===== src/rtl/bus_transfer_sequencer_pkg.sv =====
// Shared types for the bus transfer sequencer: phase encoding, word widths,
// request packing and the request legality rule.
package bus_transfer_sequencer_pkg;

  typedef enum logic [1:0] {
    ST_IDLE  = 2'd0,
    ST_SETUP = 2'd1,
    ST_LOAD  = 2'd2,
    ST_HOLD  = 2'd3
  } state_t;

  localparam int W8    = 5;
  localparam int W16   = 4;
  localparam int ID_W  = 5;
  localparam int REQ_W = 1 + 2 * ID_W;

  typedef struct packed {
    logic            wide;
    logic [ID_W-1:0] src;
    logic [ID_W-1:0] dst;
  } req_t;

  // A request must name two distinct, non-zero devices within the id range of its width.
  function automatic logic req_legal(input req_t r, input int max8, input int max16);
    int lim;
    lim = r.wide ? max16 : max8;
    return (r.src != '0) && (r.dst != '0) && (r.src != r.dst) &&
           (int'(r.src) <= lim) && (int'(r.dst) <= lim);
  endfunction

endpackage


===== src/rtl/bus_transfer_sequencer_fifo.sv =====
// Request queue for the transfer sequencer: synchronous FIFO of packed
// requests; push on full and pop on empty are ignored.
module transfer_request_fifo
  import bus_transfer_sequencer_pkg::*;
#(
  parameter int DEPTH = 2
) (
  input  logic clk,
  input  logic rst,
  input  logic i_push,
  input  req_t i_data,
  input  logic i_pop,
  output req_t o_head,
  output logic o_full,
  output logic o_empty
);

  localparam int AW = $clog2(DEPTH);

  req_t          r_mem [DEPTH];
  logic [AW-1:0] r_wr_ptr;
  logic [AW-1:0] r_rd_ptr;
  logic [AW:0]   r_count;
  logic          w_push;
  logic          w_pop;

  assign o_full  = (r_count == (AW+1)'(DEPTH));
  assign o_empty = (r_count == '0);
  assign w_push  = i_push & ~o_full;
  assign w_pop   = i_pop & ~o_empty;
  assign o_head  = r_mem[r_rd_ptr];

  always_ff @(posedge clk) begin
    if (w_push) r_mem[r_wr_ptr] <= i_data;
  end

  always_ff @(posedge clk) begin
    if (rst) begin
      r_wr_ptr <= '0;
      r_rd_ptr <= '0;
      r_count  <= '0;
    end else begin
      if (w_push) r_wr_ptr <= r_wr_ptr + 1'b1;
      if (w_pop)  r_rd_ptr <= r_rd_ptr + 1'b1;
      case ({w_push, w_pop})
        2'b10:   r_count <= r_count + 1'b1;
        2'b01:   r_count <= r_count - 1'b1;
        default: r_count <= r_count;
      endcase
    end
  end

endmodule


===== src/rtl/bus_transfer_sequencer.sv =====
// Drives the 8/16-bit assert/load decode words: each queued legal request
// plays out as SETUP, LOAD, HOLD; illegal requests are dropped with an o_err pulse.
module bus_transfer_sequencer
  import bus_transfer_sequencer_pkg::*;
#(
  parameter int MAX_ID_8   = 15,
  parameter int MAX_ID_16  = 7,
  parameter int FIFO_DEPTH = 2
) (
  input  logic           clk,
  input  logic           rst,
  input  logic           i_req_valid,
  output logic           o_req_ready,
  input  logic           i_req_wide,
  input  logic [ID_W-1:0] i_req_src,
  input  logic [ID_W-1:0] i_req_dst,
  output logic [W8-1:0]  o_8bit_assert_word,
  output logic [W8-1:0]  o_8bit_load_word,
  output logic [W16-1:0] o_16bit_assert_word,
  output logic [W16-1:0] o_16bit_load_word,
  output logic           o_busy,
  output logic           o_err,
  output logic [7:0]     o_xfer_count
);

  state_t     r_state;
  state_t     w_state_nxt;
  req_t       r_cur;
  req_t       w_head;
  req_t       w_req_in;
  logic       w_full;
  logic       w_empty;
  logic       w_push;
  logic       w_pop;
  logic       w_head_legal;
  logic       w_err_nxt;
  logic       r_err;
  logic [7:0] r_count;

  assign w_req_in     = '{wide: i_req_wide, src: i_req_src, dst: i_req_dst};
  assign w_push       = i_req_valid & ~w_full;
  assign w_head_legal = req_legal(w_head, MAX_ID_8, MAX_ID_16);

  transfer_request_fifo #(.DEPTH(FIFO_DEPTH)) u_fifo (
    .clk    (clk),
    .rst    (rst),
    .i_push (w_push),
    .i_data (w_req_in),
    .i_pop  (w_pop),
    .o_head (w_head),
    .o_full (w_full),
    .o_empty(w_empty)
  );

  // Illegal heads are only consumed from IDLE, so HOLD falls back to IDLE when one is waiting.
  always_comb begin
    w_state_nxt = r_state;
    w_pop       = 1'b0;
    w_err_nxt   = 1'b0;
    case (r_state)
      ST_IDLE: begin
        if (!w_empty) begin
          w_pop = 1'b1;
          if (w_head_legal) w_state_nxt = ST_SETUP;
          else              w_err_nxt   = 1'b1;
        end
      end
      ST_SETUP: w_state_nxt = ST_LOAD;
      ST_LOAD:  w_state_nxt = ST_HOLD;
      ST_HOLD: begin
        if (!w_empty && w_head_legal) begin
          w_pop       = 1'b1;
          w_state_nxt = ST_SETUP;
        end else begin
          w_state_nxt = ST_IDLE;
        end
      end
      default: w_state_nxt = ST_IDLE;
    endcase
  end

  always_ff @(posedge clk) begin
    if (rst) begin
      r_state <= ST_IDLE;
      r_cur   <= '0;
      r_err   <= 1'b0;
      r_count <= '0;
    end else begin
      r_state <= w_state_nxt;
      r_err   <= w_err_nxt;
      if (w_pop && w_head_legal) r_cur <= w_head;
      if (r_state == ST_HOLD)    r_count <= r_count + 1'b1;
    end
  end

  always_comb begin
    o_8bit_assert_word  = '0;
    o_8bit_load_word    = '0;
    o_16bit_assert_word = '0;
    o_16bit_load_word   = '0;
    if (r_state != ST_IDLE) begin
      if (r_cur.wide) begin
        o_16bit_assert_word = r_cur.src[W16-1:0];
        if (r_state == ST_LOAD) o_16bit_load_word = r_cur.dst[W16-1:0];
      end else begin
        o_8bit_assert_word = r_cur.src;
        if (r_state == ST_LOAD) o_8bit_load_word = r_cur.dst;
      end
    end
  end

  assign o_req_ready  = ~w_full;
  assign o_busy       = (r_state != ST_IDLE) | ~w_empty;
  assign o_err        = r_err;
  assign o_xfer_count = r_count;

endmodule


===== config.mk =====
export PLATFORM = ihp-sg13g2
export DESIGN_NAME = bus_transfer_sequencer
export DESIGN_NICKNAME = d
export VERILOG_FILES = /design/src/rtl/bus_transfer_sequencer_pkg.sv /design/src/rtl/bus_transfer_sequencer_fifo.sv /design/src/rtl/bus_transfer_sequencer.sv
export SDC_FILE = /design/constraint.sdc
export NUM_CORES = 1
export LEC_CHECK = 0
export BUFFER_PORTS_ARGS = -buffer_cell sg13g2_buf_2
export CAP_MARGIN = 15
export CORE_MARGIN = 20
export CORE_UTILIZATION = 45
export CTS_BUF_LIST = sg13g2_buf_8
export DETAILED_ROUTE_END_ITERATION = 16
export PLACE_DENSITY = 0.68
export SYNTH_ARGS = -nofsm -noshare
export SYNTH_HDL_FRONTEND = slang
export SYNTH_SLANG_ARGS = --single-unit

===== constraint.sdc =====
create_clock -name clk -period 1.8 [get_ports clk]
set_clock_uncertainty 0.2 [all_clocks]
set_input_delay 0.36 -clock clk [delete_from_list [all_inputs] [get_ports clk]]
set_output_delay 0.36 -clock clk [all_outputs]
set_load 0.005 [all_outputs]

==> metrics.csv, run 1 <==
metric,value,unit
Metal2 usage,14.1,%
Static Leak,272,nW
xor-xnor portion of the synthesized cell area,6.37,%
layout cell share with drive strength beyond 1,16.0,%
# port buffers,42,
initial core utilization,48.1,%
Fillers,504,
maximum clock path buffer count,2,
Slowest cell on crit path,dfrbpq_1,
part of the power in registers,63.0,%
"delay-heaviest family, CP",buffers and inverters,
mux cell area share after synthesis,12.3,%
worst path buffer plus inverter count,3,
die height,141,um
MaxCap Viol Count,0,
largest net degree at the start of global routing,9,
remaining antenna violation count after routing,0,
initial antenna violation count,0,
H-tree depth,3,
DR DRC count,0,
critical path peak fanout,8,
Die W,141,um
dpl cells,340,
VDD IR max,4.55,mV
f_max,624,MHz
Critical Path Max Stage Delay,0.21,ns
final std cells w/o fill,356,
IO Pins,43,
"Top cell by count, worst path",buf_1,
post-CTS setup repair buffer count,0,
Worst Path Arrival,1.46,ns
Mapped Cells,243,
power share of the combinational group,14.3,%
crit end category,flop,
Ys Warns,1,
Simple-Gate Fraction of Synth Area,22.1,%
Most Crowded Layer GR,Metal2,
Slew Limit Headroom,87.9,%
root buffer cell,buf_8,
vias in the first global route,2012,
number of cell rows,25,
Power per Cell Area,516,nW/um^2
DR vias,1858,
Final min period,1.60,ns
crit path cell chain,"buf_2, mux2_1, a22oi_1, nand4_1, buf_1, buf_1, nor2_1, nor3_1",
largest family of logic cells by synthesized area,simple AND/OR/NAND/NOR gates,
layout net count,365,
Startpoint Class,flop,
Vias/cell,5.22,
most frequent cells in the layout,"49 x dfrbpq_1, 49 x tiehi, 46 x buf_2",
ANT cells,0,
# Taps,0,
GP Congestion,0.497,
Final period util,89.0,%
Post-DP Area,5310,sq um
Fin Setup TNS,0,ns
pre-CTS WS,0.230,ns
CTS resizes,0,
grt Metal3 use,9.51,%
DR WL/cell,21.5,um
DRC violation total after the first TritonRoute iteration,73,
CTS tree,built,
register area share after synthesis,52.7,%
Worst Max-Slew Pin Slew,0.303,ns
final count of pins violating max slew,0,
register area,2400,sq um
Seq cells post-synth,49,
Post-DP HPWL,6.05,mm
RSZ-0062 raised after global routing,no,
CP Class,flop to flop,
CTS Sinks,49,
Total GRT Usage,5.76,%
grt Metal4 use,0,%
Synth-to-Final Area Change,22.1,%
core area,9480,sq um
Inserted Clock Buffers,9,
hold crit path type,flop to flop,
Sw Share,20.0,%
final setup violation count,0,
NetSw,0.000572,W
Compound-Gate Fraction of Synth Area,3.70,%
grt total ovfl,0,
cts hold-fix bufs,0,
Final WS setup,0.198,ns
"Reg clk slew, reported paths",0.03,ns
post-synth cell types,28,
die area,19800,sq um
Clock Power Share,22.8,%
Clock Latency Late Sink,0.18,ns
max-fanout violation count,0,
area of the multi-input gates,2030,sq um
status,completed,
Synth Cell Area,4560,sq um
Syn Area/Cell,18.8,sq um
"Hold Violations, Final",0,
design area,5560,sq um
first-pass GRT wire length,12.4,mm
drt pass-1 iters,4,
WP data required,1.65,ns
Total Routed Length,7.66,mm
Int Power,0.00230,W
[cells by family (layout without fill, tap and decap cells)]
logic type,Yosys count,after routing
simple gates,114,114
flops,49,49
mux,31,31
xor+xnor,20,20
compound gates,16,16
buf+inv,12,77
other cells,1,49
[cell type report]
class,count,area share (%)
inverters,3,0.294
tie cells,49,6.39
flip-flops and latches,49,43.2
clock buffers,9,3.82
multi-input cells,181,36.5
repair buffers,58,9.20
clock inverters,7,0.685
[Yosys cell counts, drive strengths merged]
library cell,n,area share (%)
tiehi,1,0.16
a21o,3,0.84
or2,1,0.20
nand3,7,1.4
dfrbpq,49,53
a221oi,2,0.64
xnor2,3,0.96
nor4,5,1.2
nand4,5,1.2
and3,2,0.56
nor2,31,4.9
nor2b,10,2.0
a22oi,1,0.24
mux2,31,12
or4,2,0.64
nand2,10,1.6
a21oi,7,1.4
nor3,13,2.7
xor2,17,5.4
inv,3,0.36
nand3b,1,0.28
o21ai,3,0.60
and2,22,4.4
buf,9,2.3
nand2b,5,1.0
[layer usage]
| metal | vias up | routed length [um] |
|---|---|---|
| Metal2 | 798 | 4010 |
| Metal1 | 1044 | - |
| Metal5 | - | 0 |
| Metal4 | 0 | 98 |
| Metal3 | 16 | 3550 |
[state kept, by name (all words and copies together) (netlist names), named ones only]
register	count
u_fifo.r_mem	22
o_err	1
u_fifo.r_wr_ptr	1
o_xfer_count	8
u_fifo.r_count	2
r_state	2
r_cur	11
u_fifo.r_rd_ptr	1
[power by group through the flow]
stage	sequential [W]	clock (W)	combinational (W)
floorplan	0.00177	0	0.000337
global placement	0.00182	0	0.000402
detailed placement	0.00182	0	0.000407
CTS	0.00181	0.000670	0.000409
global route	0.00182	0.000713	0.000456
finish	0.00181	0.000653	0.000410
[path summary, 6_finish.rpt]
check	endpoint	slack, ns	cells after the start	start
setup reg to reg	r_cur[6]$_SDFFE_PP0P_	0.20	8	flop
hold / removal	r_cur[4]$_SDFFE_PP0P_	0.07	1	r_cur[4]$_SDFFE_PP0P_
setup / recovery	r_cur[6]$_SDFFE_PP0P_	0.20	8	flop
hold reg to reg	r_cur[4]$_SDFFE_PP0P_	0.07	1	r_cur[4]$_SDFFE_PP0P_
[stage by stage]
step / total power, W / utilization [%] / hold slack, ns
floorplan: 0.00211 / - / 0.0534
global placement: 0.00222 / 56.0 / 0.0643
detailed placement: 0.00223 / 56.0 / 0.0643
CTS: 0.00289 / 58.7 / 0.0727
global route: 0.00299 / 58.7 / 0.0815
finish: 0.00287 / 58.7 / 0.0728
Note: power is estimated with default switching activity, not from simulation.
==> run 2, diff against run 1 <==
--- a/config.mk
+++ b/config.mk
@@ -8,10 +8,10 @@
 export BUFFER_PORTS_ARGS = -buffer_cell sg13g2_buf_2
 export CAP_MARGIN = 15
 export CORE_MARGIN = 20
-export CORE_UTILIZATION = 45
+export CORE_UTILIZATION = 58
 export CTS_BUF_LIST = sg13g2_buf_8
 export DETAILED_ROUTE_END_ITERATION = 16
-export PLACE_DENSITY = 0.68
+export PLACE_DENSITY = 0.84
 export SYNTH_ARGS = -nofsm -noshare
 export SYNTH_HDL_FRONTEND = slang
 export SYNTH_SLANG_ARGS = --single-unit
==> metrics.csv, run 2 (same netlist as run 1, synthesis figures left out) <==
metric,value,unit,change
status,completed,,
CTS Sinks,49,,unchanged
initial core utilization,62.1,%,+14 points
Critical Path Max Stage Delay,0.23,ns,+0.02 ns
pre-CTS WS,0.103,ns,-0.127 ns
DR vias,1871,,+0.70%
Final period util,90.0,%,+0.94 points
final count of pins violating max slew,0,,unchanged
Synth-to-Final Area Change,21.7,%,
grt total ovfl,0,,unchanged
Total Routed Length,7.52,mm,-1.9%
WP data required,1.64,ns,about the same
Clock Latency Late Sink,0.17,ns,about the same
initial antenna violation count,0,,unchanged
Slowest cell on crit path,dfrbpq_2,,
layout net count,363,,-0.55%
Worst Max-Slew Pin Slew,0.404,ns,+0.101 ns
worst path buffer plus inverter count,4,,+1
f_max,618,MHz,-1.0%
vias in the first global route,1935,,-3.8%
overall power,0.00286,W,-0.27%
maximum clock path buffer count,2,,unchanged
Fin Setup TNS,0,ns,unchanged
Inserted Clock Buffers,9,,unchanged
remaining antenna violation count after routing,0,,unchanged
# Taps,0,,unchanged
post-CTS setup repair buffer count,0,,unchanged
IO Pins,43,,unchanged
VDD IR max,3.98,mV,-12%
hold crit path type,flop to flop,,
max reg flops,22,,unchanged
core area,7340,sq um,-23%
# port buffers,42,,unchanged
max-fanout violation count,0,,unchanged
"commonest non-fill, non-tap cell in the layout",tiehi,,
Total GRT Usage,6.63,%,+0.87 points
Fillers,333,,-34%
Post-DP HPWL,6.05,mm,about the same
worst hold start,r_cur[4]$_SDFFE_PP0P_,,
"Top cell by count, worst path",buf_2,,
final hold slack,0.0704,ns,-0.00245 ns
"Hold Violations, Final",0,,unchanged
Final min period,1.62,ns,+0.0169 ns
Final WS setup,0.181,ns,-0.0169 ns
ANT cells,0,,unchanged
critical path peak fanout,8,,unchanged
area of the multi-input gates,2030,sq um,unchanged
register area,2400,sq um,about the same
"delay-heaviest family, CP",buffers and inverters,,
first-pass GRT wire length,12.1,mm,-2.4%
die height,129,um,-8.5%
GP Congestion,0.493,,-0.91%
crit end category,flop,,
CTS tree,built,,
Startpoint Class,flop,,
most frequent cells in the layout,"49 x tiehi, 48 x dfrbpq_1, 45 x buf_2",,
DRC violation total after the first TritonRoute iteration,113,,+55%
H-tree depth,3,,unchanged
Biggest register,u_fifo.r_mem,,
final setup violation count,0,,unchanged
Power per Cell Area,516,nW/um^2,about the same
DR WL/cell,21.2,um,-1.3%
"Reg clk slew, reported paths",0.03,ns,about the same
number of cell rows,22,,-12%
layout cell share with drive strength beyond 1,16.1,%,+0.090 points
Vias/cell,5.29,,+1.3%
Metal2 WL,3.94,mm,-1.8%
Worst Path Arrival,1.46,ns,about the same
crit path cell chain,"buf_2, buf_2, nor2_1, a22oi_1, nand4_1, buf_2, buf_1, nor2b_1, nor3_1",,
die area,16500,sq um,-16%
root buffer cell,buf_8,,
largest net degree at the start of global routing,9,,unchanged
max layer used,Metal4,,
Static Leak,143,nW,-48%
DR DRC count,0,,unchanged
drt pass-1 iters,4,,unchanged
Die W,129,um,-8.5%
WL Metal4,206,um,+110%
CP Class,flop to flop,,
Slew Limit Headroom,83.9,%,-4.0 points
RSZ-0062 raised after global routing,no,,
MaxCap Viol Count,0,,unchanged
Metal3 wire len,3.37,mm,-5.0%
[run 2: cell count changes in the layout (fill, tap and decap cells not counted), sizes merged]
cell / delta
buf: -2
[run 2: cell type report]
type	instances	share of cell area (%)
Sequential cell	49	43.3
Timing Repair Buffer	56	8.93
Tie cell	49	6.41
Inverter	3	0.294
Clock inverter	7	0.687
Multi-Input combinational cell	181	36.6
Clock buffer	9	3.83
[run 2: per-stage QoR]
step | instance area (sq um) | instances | util (%)
floorplan | 4910 | 291 | -
global placement | 5290 | 338 | 72.1
detailed placement | 5290 | 338 | 72.1
CTS | 5540 | 354 | 75.5
global route | 5550 | 354 | 75.5
finish | 5550 | 354 | 75.5
[run 2: worst reg2reg max path: stages, from the launching register on]
cell and delay, ns:
dfrbpq_2 0.23, buf_2 0.12, buf_2 0.14, nor2_1 0.07, a22oi_1 0.15, nand4_1 0.12
buf_2 0.13, buf_1 0.13, nor2b_1 0.10, nor3_1 0.09
[run 2: final timing paths]
| check | end | slack [ns] | cells past startpoint |
|---|---|---|---|
| hold / removal | r_cur[4]$_SDFFE_PP0P_ | 0.07 | 1 |
| setup reg to reg | r_cur[2]$_SDFFE_PP0P_ | 0.18 | 9 |
| hold reg to reg | r_cur[4]$_SDFFE_PP0P_ | 0.07 | 1 |
| setup / recovery | r_cur[2]$_SDFFE_PP0P_ | 0.18 | 9 |
[run 2: timing repair]
action	4_1_cts	5_1_grt
gates resized for setup	0	2
hold buffers	0	0
setup endpoints to repair	0	4
[run 2: layer usage]
metal / GRT usage, % / up-vias
Metal2: 17.0 / 790
Metal4: 0.0578 / 0
Metal5: 0 / -
Metal1: - / 1042
Metal3: 10.3 / 39
[run 2: power breakdown]
group	internal [W]	total [W]	switching, W
clock	0.000379	0.000646	0.000266
combinational	0.000229	0.000404	0.000175
sequential	0.00169	0.00181	0.000124
total	0.00230	0.00286	0.000566
